===== src/rtl/atmega_tim_prescaler.sv =====
// ---------------------------------------------------------------------------
// atmega_tim_prescaler
//
// Shared prescaler and external-clock front end for the ATmega-compatible
// timers (atmega_tim_8bit and the 16-bit timers sit directly downstream).
//
// The block contains:
//   - a 10-bit synchronous prescaler counter (pcnt) whose bits are exported
//     as 50% duty clock-level taps; the timers detect their rising edges,
//   - an optional second 10-bit prescaler (acnt, timer2 style) with its own
//     set of taps,
//   - the GTCCR register (TSM, PSRASY, PSRSYNC) on the IO bus,
//   - a synchronizer plus edge detector for the external T pin, used by the
//     timers in clock-select modes 6 (falling) and 7 (rising).
//
// Ports:
//   clk_i            IO core clock
//   rst_i            asynchronous, active-high reset
//   addr_i           IO bus address (BUS_ADDR_DATA_LEN bits)
//   wr_i / rd_i      IO bus write / read strobes
//   bus_i            write data
//   bus_o            read data, combinational, 0 unless reading GTCCR
//   clk8_o..clk1024_o          sync prescaler taps (pcnt[2], [5], [7], [9])
//   clk2_8_o..clk2_1024_o      async prescaler taps (acnt[2], [4], [5], [6],
//                              [7], [9]); tied 0 when the async prescaler
//                              is not built
//   t_i              external timer pin (asynchronous to clk_i)
//   t_rise_o         one-cycle pulse on a synchronized rising edge of t_i
//   t_fall_o         one-cycle pulse on a synchronized falling edge of t_i
//
// GTCCR read value is {TSM, 5'b0, PSRASY, PSRSYNC}.
//   TSM = 0 write : bits 0/1 act as one-shot counter clears and are not
//                   stored; the stored reset bits are cleared.
//   TSM = 1 write : TSM, PSRASY and PSRSYNC are stored; a stored reset bit
//                   holds its counter at 0 on every edge until it is
//                   cleared again.
// A write-induced clear always wins over the increment on the same edge.
// ---------------------------------------------------------------------------
module atmega_tim_prescaler #(
    parameter int                           BUS_ADDR_DATA_LEN = 8,
    parameter logic [BUS_ADDR_DATA_LEN-1:0] GTCCR_ADDR        = 'h43,
    parameter string                        USE_ASYNC_PRESC   = "TRUE",
    // Depth of the t_i synchronizer; must be at least 2.
    parameter int                           T_SYNC_STAGES     = 2
) (
    input  logic                         clk_i,
    input  logic                         rst_i,

    input  logic [BUS_ADDR_DATA_LEN-1:0] addr_i,
    input  logic                         wr_i,
    input  logic                         rd_i,
    input  logic [7:0]                   bus_i,
    output logic [7:0]                   bus_o,

    output logic                         clk8_o,
    output logic                         clk64_o,
    output logic                         clk256_o,
    output logic                         clk1024_o,

    output logic                         clk2_8_o,
    output logic                         clk2_32_o,
    output logic                         clk2_64_o,
    output logic                         clk2_128_o,
    output logic                         clk2_256_o,
    output logic                         clk2_1024_o,

    input  logic                         t_i,
    output logic                         t_rise_o,
    output logic                         t_fall_o
);

    localparam bit ASYNC_EN = (USE_ASYNC_PRESC == "TRUE");

    // -----------------------------------------------------------------------
    // GTCCR register
    // -----------------------------------------------------------------------
    logic gtccr_wr;
    logic tsm_q;
    logic psrsync_q;
    logic psrasy_q;

    assign gtccr_wr = wr_i && (addr_i == GTCCR_ADDR);

    // GTCCR bits 6:2 always read as 0; write data on those bits is dropped.
    logic unused_bus_bits;
    assign unused_bus_bits = ^bus_i[6:2];

    // The reset bits are only stored while TSM is written as 1. Writing
    // TSM=0 therefore clears both stored bits on the same edge, which is
    // what releases any held counter.
    always_ff @(posedge clk_i or posedge rst_i) begin
        if (rst_i) begin
            tsm_q     <= 1'b0;
            psrsync_q <= 1'b0;
            psrasy_q  <= 1'b0;
        end else if (gtccr_wr) begin
            tsm_q     <= bus_i[7];
            psrsync_q <= bus_i[7] & bus_i[0];
            psrasy_q  <= ASYNC_EN & bus_i[7] & bus_i[1];
        end
    end

    assign bus_o = (rd_i && (addr_i == GTCCR_ADDR))
                 ? {tsm_q, 5'b00000, psrasy_q, psrsync_q}
                 : 8'h00;

    // -----------------------------------------------------------------------
    // Synchronous prescaler
    // -----------------------------------------------------------------------
    // The clear term uses the stored PSRSYNC as it was before this edge, so
    // on a releasing write the counter is still 0 after the write edge and
    // reaches 1 one edge later.
    logic       sync_clr;
    logic [9:0] pcnt;

    assign sync_clr = psrsync_q | (gtccr_wr & bus_i[0]);

    always_ff @(posedge clk_i or posedge rst_i) begin
        if (rst_i) begin
            pcnt <= 10'd0;
        end else if (sync_clr) begin
            pcnt <= 10'd0;
        end else begin
            pcnt <= pcnt + 10'd1;
        end
    end

    // Taps come straight from counter flops, so they are glitch-free and
    // have exactly 50% duty.
    assign clk8_o    = pcnt[2];
    assign clk64_o   = pcnt[5];
    assign clk256_o  = pcnt[7];
    assign clk1024_o = pcnt[9];

    // -----------------------------------------------------------------------
    // Second (timer2 style) prescaler
    // -----------------------------------------------------------------------
    generate
        if (ASYNC_EN) begin : g_async
            logic       async_clr;
            logic [9:0] acnt;

            assign async_clr = psrasy_q | (gtccr_wr & bus_i[1]);

            always_ff @(posedge clk_i or posedge rst_i) begin
                if (rst_i) begin
                    acnt <= 10'd0;
                end else if (async_clr) begin
                    acnt <= 10'd0;
                end else begin
                    acnt <= acnt + 10'd1;
                end
            end

            assign clk2_8_o    = acnt[2];
            assign clk2_32_o   = acnt[4];
            assign clk2_64_o   = acnt[5];
            assign clk2_128_o  = acnt[6];
            assign clk2_256_o  = acnt[7];
            assign clk2_1024_o = acnt[9];
        end else begin : g_no_async
            assign clk2_8_o    = 1'b0;
            assign clk2_32_o   = 1'b0;
            assign clk2_64_o   = 1'b0;
            assign clk2_128_o  = 1'b0;
            assign clk2_256_o  = 1'b0;
            assign clk2_1024_o = 1'b0;
        end
    endgenerate

    // -----------------------------------------------------------------------
    // External T pin: synchronizer and edge detect
    // -----------------------------------------------------------------------
    // ts[0] is the first (metastability-catching) stage; ts[T_SYNC_STAGES-1]
    // is the settled value. t_prev holds the settled value one cycle older,
    // so each settled transition yields exactly one single-cycle pulse.
    logic [T_SYNC_STAGES-1:0] ts;
    logic                     t_prev;

    always_ff @(posedge clk_i or posedge rst_i) begin
        if (rst_i) begin
            ts     <= '0;
            t_prev <= 1'b0;
        end else begin
            ts     <= {ts[T_SYNC_STAGES-2:0], t_i};
            t_prev <= ts[T_SYNC_STAGES-1];
        end
    end

    assign t_rise_o =  ts[T_SYNC_STAGES-1] & ~t_prev;
    assign t_fall_o = ~ts[T_SYNC_STAGES-1] &  t_prev;

endmodule

===== config.mk =====
export PLATFORM = asap7
export DESIGN_NAME = atmega_tim_prescaler
export DESIGN_NICKNAME = d
export VERILOG_FILES = /design/src/rtl/atmega_tim_prescaler.sv
export SDC_FILE = /design/constraint.sdc
export NUM_CORES = 1
export LEC_CHECK = 0
export ABC_AREA = 0
export BUFFER_PORTS_ARGS = -buffer_cell BUFx4_ASAP7_75t_R
export CORE_ASPECT_RATIO = 1.4
export CORE_MARGIN = 1
export CORE_UTILIZATION = 55
export CORNER = TC
export CTS_CLUSTER_SIZE = 24
export DETAILED_ROUTE_END_ITERATION = 16
export PLACE_DENSITY = 0.93
export REMOVE_ABC_BUFFERS = 1
export SLEW_MARGIN = 0
export SYNTH_ARGS = -nofsm -noshare
export SYNTH_HDL_FRONTEND = slang
export SYNTH_SLANG_ARGS = --single-unit

===== constraint.sdc =====
# times in ps, capacitances in fF
create_clock -name clk_i -period 490 [get_ports clk_i]
set_input_delay 98 -clock clk_i [delete_from_list [all_inputs] [get_ports clk_i]]
set_output_delay 98 -clock clk_i [all_outputs]
set_load 0.5 [all_outputs]

==> results of run 1 <==
-- stage by stage --
stage / total power, mW / util (%) / hold slack [ps] / std cells / setup WS, ps
global route: 0.2247 / 76.83 / 44.19 / 225 / 144.1
finish: 0.2172 / 76.83 / 45.09 / 225 / 147.3
CTS: 0.2175 / 76.83 / 45.47 / 225 / 146.9
floorplan: 0.1650 / - / 46.63 / 143 / 196.8
detailed placement: 0.1930 / 75.89 / 47.73 / 221 / 147.0
global placement: 0.1900 / 75.89 / 47.48 / 221 / 149.3
-- flip-flops by register name, summed over array words and instances, names as in the netlist --
register,flops
pcnt,10
tsm_q,1
psrsync_q,1
t_prev,1
ts,2
psrasy_q,1
g_async.acnt,10
-- cells in the mapped netlist, types with 4 or more instances --
cell         count  share of area, %
DFFASRHQNx1     26                54
INVx1           17               4.1
AND3x1          14               6.7
AND2x2          12               5.7
NAND2x1          7               3.4
BUFx2            5               2.0
OAI21x1          5               3.2
OR3x1            4               1.9
OR5x1            4               2.6
-- final timing paths --
path / start / to / slack [ps] / cells after the start
worst max register to register: pcnt[0] / pcnt[9] / 223 / 4
worst min-delay path: ts[0] / ts[1] / 45 / 1
max in group asynchronous: rst_i / pcnt[3] / 351 / 2
min in group asynchronous: rst_i / ts[1] / 100 / 2
worst max-delay path: addr_i[0] / bus_o[1] / 147 / 5
worst min register to register: ts[0] / ts[1] / 45 / 1
-- cell type report --
class | instances | area (sq um)
multi-input cells | 69 | 7.217
well taps | 48 | 1.400
tie cells | 31 | 1.356
clock inverters | 1 | 0.07290
fillers | 162 | 7.217
flip-flops and latches | 26 | 9.856
clock buffers | 3 | 0.2187
inverters | 17 | 0.7436
repair buffers | 30 | 3.062
-- power groups by stage --
stage / Combinational (mW) / Clock (mW) / Sequential (mW)
6_report: 0.0873 / 0.0258 / 0.104
3_3_place_gp: 0.0851 / 0 / 0.105
3_5_place_dp: 0.0870 / 0 / 0.106
2_1_floorplan: 0.0622 / 0 / 0.103
5_1_grt: 0.0913 / 0.0278 / 0.106
4_1_cts: 0.0877 / 0.0260 / 0.104
-- worst max-delay path, stage by stage --
cell and delay (ps):
BUFx4 19, AND2x2 20, AND5x2 54, AND3x1 29
BUFx4 23
-- metal layers --
| metal | GRT usage (%) | share of wire [%] |
|---|---|---|
| M7 | 0 | 0 |
| M6 | 0 | 0 |
| M5 | 3.315 | 7.1 |
| M4 | 2.413 | 9.6 |
| M3 | 14.86 | 56 |
| M2 | 11.31 | 27 |
-- logic make-up after synthesis --
logic type,Yosys count,share of synthesized area [%]
AOI/OAI and AO/OA,11,6.464
DFF,26,53.95
buffers and inverters,22,6.065
other,2,0.4789
and+or+nand+nor,51,26.66
xor gates and xnor gates,7,6.385
==> impl_metrics.py, run 1 <==
metrics = {
    "detailed_routing": {
        "wirelength_um": 311,
        "drt-m2-wl_um": 84,
        "ant_nets": 0,
        "firstDrtPassIters": 2,
        "drt-initial-drc-count": 49,
        "route.m3.wl_um": 174,
        "vias": 1240,
        "routed-wl-m4_um": 30,
        "drc": 0,
        "avgRoutedWirePerCell_um": 1.382,
        "viasPerCell": 5.511,
    },
    "clock_network": {
        "cts_setup_buffers": 0,
        "holdBufCountCts": 0,
        "clk_pin_slew_ps": 43,
        "clockBufferDepth": 2,
        "clk_latency_ps": 50,
        "htreeDepth": 1,
        "cts_made_buffers": 3,
        "post_cts_resized": 0,
        "clockRootBuffer": "BUFx2",
        "cts_tree": "built",
        "cts_sinks": 26,
    },
    "yosys": {
        "synth-main-ff-cell": "DFFASRHQNx1",
        "syn_inst": 119,
        "ys_seq_area_share_pct": 53.95,
        "async_flop_share_pct": 100.0,
        "syn_area_sq_um": 18.27,
        "ys_ff_latch": 26,
        "netlist-cell-type-count": 22,
        "avgSynthCellArea_sq_um": 0.1535,
        "yosys_warnings": 1,
    },
    "floorplan": {
        "die_x_um": 6.870,
        "die_area_sq_um": 60.58,
        "row_count": 24,
        "core_sq_um": 31.14,
        "fp.dieH_um": 8.818,
        "start_util_pct": 58.66,
        "ios": 41,
    },
    "grt": {
        "grt_start_max_net_pins": 27,
        "first_global_vias": 1233,
        "grt_pass1_wl_um": 518,
        "gr-total-overflow": 0,
        "track_usage_pct": 6.578,
    },
    "power": {
        "p_seq_share_pct": 47.9,
        "power_density_mw_per_mm2": 9076,
        "max-vdd-ir-drop_mv": 4.598,
        "switching_share_pct": 33.08,
        "p_int_mw": 0.1453,
        "leakagePower_nw": 16.64,
        "p_clk_share_pct": 11.9,
        "power_switching_mw": 0.07184,
        "p_comb_share_pct": 40.2,
    },
    "timing": {
        "post-route-period-util_pct": 69.94,
        "finalCriticalPeriod_ps": 342.7,
        "finalSetupViolCount": 0,
        "rsz0062_at_grt": "no",
        "max_freq_mhz": 2918,
        "skew_ps": 4.829,
        "slew_headroom_pct": 33.37,
        "hold_viol": 0,
        "worst_pin_slew_ps": 213.2,
        "finalSetupTns_ps": 0,
        "slew_viol_final": 0,
    },
    "layout": {
        "final_common_cell": "BUFx4",
        "areaGrowthSynthToFinish_pct": 30.96,
        "drive_above_1_share_pct": 31.64,
        "antenna_cells": 0,
        "fin_nets": 199,
        "final_area_sq_um": 23.93,
        "layout_common_cells": "BUFx4 (30), DFFASRHQNx1 (26), TIEHIx1 (26)",
    },
    "critical_path": {
        "critPathCaptureType": "primary output",
        "worstPathMaxFanout": 9,
        "startpoint_type": "input port",
        "arrival_ps": 245,
        "crit_type": "in -> out",
        "crit_required_ps": 392,
    },
    "place": {
        "place.gp.congestion": 0.4974,
        "post_dp_cell_area_sq_um": 23.63,
        "io_buffers": 30,
        "hpwlAfterDp_um": 255,
    },
    "min_path": {
        "hp-class": "reg -> reg",
    },
    "run_status": {
        "outcome": "complete, no violations",
    },
    "job": {
        "drv_cap": 0,
    },
}
Note: power is estimated with default switching activity, not from simulation.
==> inputs of run 2 (changes only) <==
- CORE_UTILIZATION: 55 -> 52
- PLACE_DENSITY: 0.93 -> 0.89
- clock period: 490 -> 320 ps (I/O delays scaled with it)
==> impl_metrics.py, run 2 (synthesized netlist as in run 1, its figures left out) <==
metrics = {
    "run_status": {
        "outcome": "complete, no violations",
    },
    "floorplan": {
        "die_x_um": 7.009,
        "fp.dieH_um": 9.013,
        "ios": 41,
        "row_count": 25,
        "core_sq_um": 33.53,
        "start_util_pct": 54.48,
        "die_area_sq_um": 63.17,
    },
    "place": {
        "placed_cells": 223,
        "hpwlAfterDp_um": 251.4,
        "io_buffers": 30,
        "place.gp.congestion": 0.5352,
    },
    "power": {
        "switching_share_pct": 32.61,
        "max-vdd-ir-drop_mv": 4.443,
        "power_density_mw_per_mm2": 13730,
        "p_int_mw": 0.2213,
        "p_clk_share_pct": 10.7,
        "finalPower_mw": 0.3284,
        "power_switching_mw": 0.1071,
        "p_comb_share_pct": 40.9,
        "leakagePower_nw": 16.56,
        "p_seq_share_pct": 48.4,
    },
    "grt": {
        "grt_pass1_wl_um": 515,
        "grt_start_max_net_pins": 27,
        "gr-total-overflow": 0,
        "track_usage_pct": 6.341,
        "first_global_vias": 1210,
    },
    "clock_network": {
        "htreeDepth": 1,
        "clockRootBuffer": "BUFx2",
        "post_cts_resized": 0,
        "clk_latency_ps": 49,
        "clk_pin_slew_ps": 37,
        "cts_setup_buffers": 0,
        "clockBufferDepth": 2,
        "cts_made_buffers": 3,
        "holdBufCountCts": 0,
        "cts_sinks": 26,
        "cts_tree": "built",
    },
    "timing": {
        "worst_hold_slack_ps": 17.92,
        "max_freq_mhz": 3624,
        "slew_headroom_pct": 33.77,
        "finalSetupViolCount": 0,
        "rsz0062_at_grt": "no",
        "worst_pin_slew_ps": 211.9,
        "skew_ps": 5.401,
        "post-route-period-util_pct": 86.24,
        "finalSetupTns_ps": 0,
        "hold_viol": 0,
        "finalCriticalPeriod_ps": 276.0,
        "slew_viol_final": 0,
    },
    "layout": {
        "layout_common_cells": "BUFx4 (30), DFFASRHQNx1 (26), TIEHIx1 (26)",
        "fin_cells": 226,
        "fill_cells": 180,
        "drive_above_1_share_pct": 31.25,
        "antenna_cells": 0,
        "final_common_cell": "BUFx4",
        "largestRegisters": "g_async.acnt: 10 flops, pcnt: 10 flops, ts: 2 flops",
        "fin_nets": 199,
        "register_area_sq_um": 9.856,
        "areaGrowthSynthToFinish_pct": 30.88,
        "multi_input_area_sq_um": 7.217,
    },
    "critical_path": {
        "rr_worst_depth": 4,
        "crit_type": "in -> out",
        "startpoint_type": "input port",
        "crit_required_ps": 256,
        "regToRegEndpoint": "pcnt[9]",
        "arrival_ps": 212,
        "critPathCaptureType": "primary output",
        "cp-startpoint": "addr_i[0]",
        "worstPathMaxFanout": 9,
        "rrSetupSlack_ps": 58,
        "reg2reg_from": "pcnt[0]",
    },
    "detailed_routing": {
        "ant_nets": 0,
        "avgRoutedWirePerCell_um": 1.345,
        "drt-initial-drc-count": 27,
        "drt-m2-wl_um": 95,
        "wirelength_um": 304,
        "highest_layer": "M5",
        "routed-wl-m4_um": 29,
        "firstDrtPassIters": 3,
        "viasPerCell": 5.248,
        "drc": 0,
        "vias": 1186,
        "route.m3.wl_um": 163,
    },
    "min_path": {
        "whs_endpoint": "ts[0]",
        "whs_path_depth": 1,
        "hp-class": "in -> reg",
        "worstHoldStart": "t_i",
    },
    "job": {
        "drv_cap": 0,
    },
}
## run 2: cell count changes in the layout (fill, tap and decap cells not counted), sizes merged
cell / before / now
INV: 18 / 17
## run 2: critical path: stages
cell and delay (ps):
BUFx4 19, AND2x2 20, AND5x2 54, AND3x1 30, BUFx4 24
## run 2: final cells by class
type,instances,share of cell area (%)
clock buffer,3,0.9146
inverter,17,3.110
multi-input combinational,69,30.18
sequential,26,41.22
tap,50,6.098
tie,31,5.671
timing repair buffer,30,12.80
## run 2: through the flow
stage	area, sq um	worst slack, ps	util, %
finish	23.91	44.03	71.30
CTS	23.91	43.86	71.30
floorplan	19.17	72.35	-
detailed placement	23.69	44.70	70.65
global route	23.91	39.99	71.30
global placement	23.69	46.71	70.65
## run 2: per-layer routing
| layer | global-route usage (%) | vias to the layer above |
|---|---|---|
| M1 | - | 460 |
| M2 | 11.44 | 647 |
| M3 | 13.54 | 65 |
| M4 | 2.820 | 14 |
| M5 | 3.254 | 0 |
| M6 | 0 | 0 |
| M7 | 0 | - |
## run 2: power groups by stage
| stage | clock network [mW] | registers, mW | logic [mW] |
|---|---|---|---|
| 6_report | 0.0351 | 0.159 | 0.134 |
| 5_1_grt | 0.0390 | 0.161 | 0.140 |
| 4_1_cts | 0.0361 | 0.159 | 0.135 |
| 3_5_place_dp | 0 | 0.162 | 0.134 |
| 3_3_place_gp | 0 | 0.160 | 0.130 |
| 2_1_floorplan | 0 | 0.157 | 0.0953 |
## run 2: worst max-delay path by stage
stage               cells after the start  slack, ps  endpoint
finish                                  5         44  bus_o[1]
global placement                        5         47  bus_o[1]
detailed placement                      5         45  bus_o[1]
floorplan                               4         72   pcnt[9]
global route                            5         40  bus_o[1]
CTS                                     5         44  bus_o[1]
==> inputs of run 3 (changes only) <==
- MAX_ROUTING_LAYER: unset -> M5
==> impl_metrics.py, run 3 (synthesized netlist as in run 1, its figures left out) <==
metrics = {
    "run_status": {
        "outcome": "complete, no violations",
    },
    "clock_network": {
        "cts_setup_buffers": 0,
        "htreeDepth": 1,
        "post_cts_resized": 0,
        "holdBufCountCts": 0,
        "cts_sinks": 26,
        "clk_pin_slew_ps": 38,
        "clockBufferDepth": 2,
        "cts_made_buffers": 3,
        "clk_latency_ps": 49,
        "cts_tree": "built",
        "clockRootBuffer": "BUFx2",
    },
    "detailed_routing": {
        "vias": 1187,
        "viasPerCell": 5.252,
        "ant_nets": 0,
        "routed-wl-m4_um": 20,
        "avgRoutedWirePerCell_um": 1.354,
        "drt-m2-wl_um": 106,
        "route.m3.wl_um": 164,
        "drc": 0,
        "firstDrtPassIters": 2,
        "drt-initial-drc-count": 19,
        "wirelength_um": 306,
    },
    "critical_path": {
        "cp_num_buf_inv": 2,
        "slowest_delay_ps": 54,
        "cp_slowest_cell": "AND5x2",
        "rrSetupSlack_ps": 58,
        "worst_path_most_repeated_cell": "BUFx4",
        "crit_required_ps": 256,
        "crit_path_cell_trace": "BUFx4 -> AND2x2 -> AND5x2 -> AND3x1 -> BUFx4",
        "arrival_ps": 212,
        "critPathCaptureType": "primary output",
        "worst_path_dominant_cell_family": "simple AND/OR/NAND/NOR gates",
        "worstPathMaxFanout": 9,
        "startpoint_type": "input port",
        "crit_type": "in -> out",
    },
    "timing": {
        "hold_viol": 0,
        "slew_viol_final": 0,
        "worst_pin_slew_ps": 210.4,
        "finalCriticalPeriod_ps": 276.0,
        "max_freq_mhz": 3623,
        "setup_ws_ps": 44.02,
        "post-route-period-util_pct": 86.24,
        "worst_hold_slack_ps": 17.18,
        "rsz0062_at_grt": "no",
        "slew_headroom_pct": 34.24,
        "finalSetupTns_ps": 0,
        "finalSetupViolCount": 0,
        "skew_ps": 5.029,
    },
    "layout": {
        "multi_input_area_sq_um": 7.217,
        "drive_above_1_share_pct": 31.25,
        "utilization_pct": 71.30,
        "final_area_sq_um": 23.91,
        "register_area_sq_um": 9.856,
        "areaGrowthSynthToFinish_pct": 30.88,
        "final_common_cell": "BUFx4",
        "layout_common_cells": "BUFx4 (30), DFFASRHQNx1 (26), TIEHIx1 (26)",
        "antenna_cells": 0,
        "fin_nets": 199,
        "fin_cells": 226,
        "fill_cells": 164,
        "largestRegisters": "g_async.acnt: 10 flops, pcnt: 10 flops, ts: 2 flops",
    },
    "place": {
        "post_dp_cell_area_sq_um": 23.69,
        "hpwlAfterDp_um": 252.8,
        "io_buffers": 30,
        "place.gp.congestion": 0.5991,
        "placed_cells": 223,
        "place_ws_ps": 44.75,
    },
    "grt": {
        "grt_pass1_wl_um": 533,
        "gr-total-overflow": 0,
        "grt_start_max_net_pins": 27,
        "first_global_vias": 1212,
        "track_usage_pct": 8.456,
    },
    "power": {
        "max-vdd-ir-drop_mv": 5.057,
        "leakagePower_nw": 16.56,
        "power_density_mw_per_mm2": 13730,
        "finalPower_mw": 0.3282,
    },
    "min_path": {
        "hp-class": "in -> reg",
    },
    "floorplan": {
        "die_area_sq_um": 63.17,
        "row_count": 25,
        "die_x_um": 7.009,
        "fp.dieH_um": 9.013,
        "start_util_pct": 54.48,
        "ios": 41,
        "core_sq_um": 33.53,
    },
    "job": {
        "drv_cap": 0,
    },
}
run 3: cell counts in the layout (fill, tap and decap cells not counted):
No cell type changed its count.
run 3: layer usage:
metal  part of all wire, %  up-vias  global-route usage [%]
M1                       -      461                       -
M2                      35      645                   13.73
M3                      54       67                   13.49
M4                     6.5       14                   1.639
M5                     4.6        0                   2.915
M6                       0        0                       -
M7                       0        -                       -
run 3: layout make-up:
cell class / instances / area share [%]
timing repair buffer: 30 / 12.80
sequential: 26 / 41.22
inverter: 17 / 3.110
clock buffer: 3 / 0.9146
tap: 50 / 6.098
multi-input combinational: 69 / 30.18
tie: 31 / 5.671
run 3: power by group:
part	total, mW	switching [mW]	leakage, nW	internal (mW)
registers	0.159	0.0339	4.36	0.125
clock network	0.0357	0.0259	0.205	0.00986
logic	0.133	0.0472	12.0	0.0862
run 3: final timing paths:
kind / from / end / depth (start not counted)
worst max-delay path: addr_i[0] / bus_o[1] / 5
worst min-delay path: t_i / ts[0] / 1
worst max register to register: pcnt[0] / pcnt[9] / 4
worst min register to register: ts[0] / ts[1] / 1
max in group asynchronous: rst_i / pcnt[9] / 2
min in group asynchronous: rst_i / g_async.acnt[9] / 2
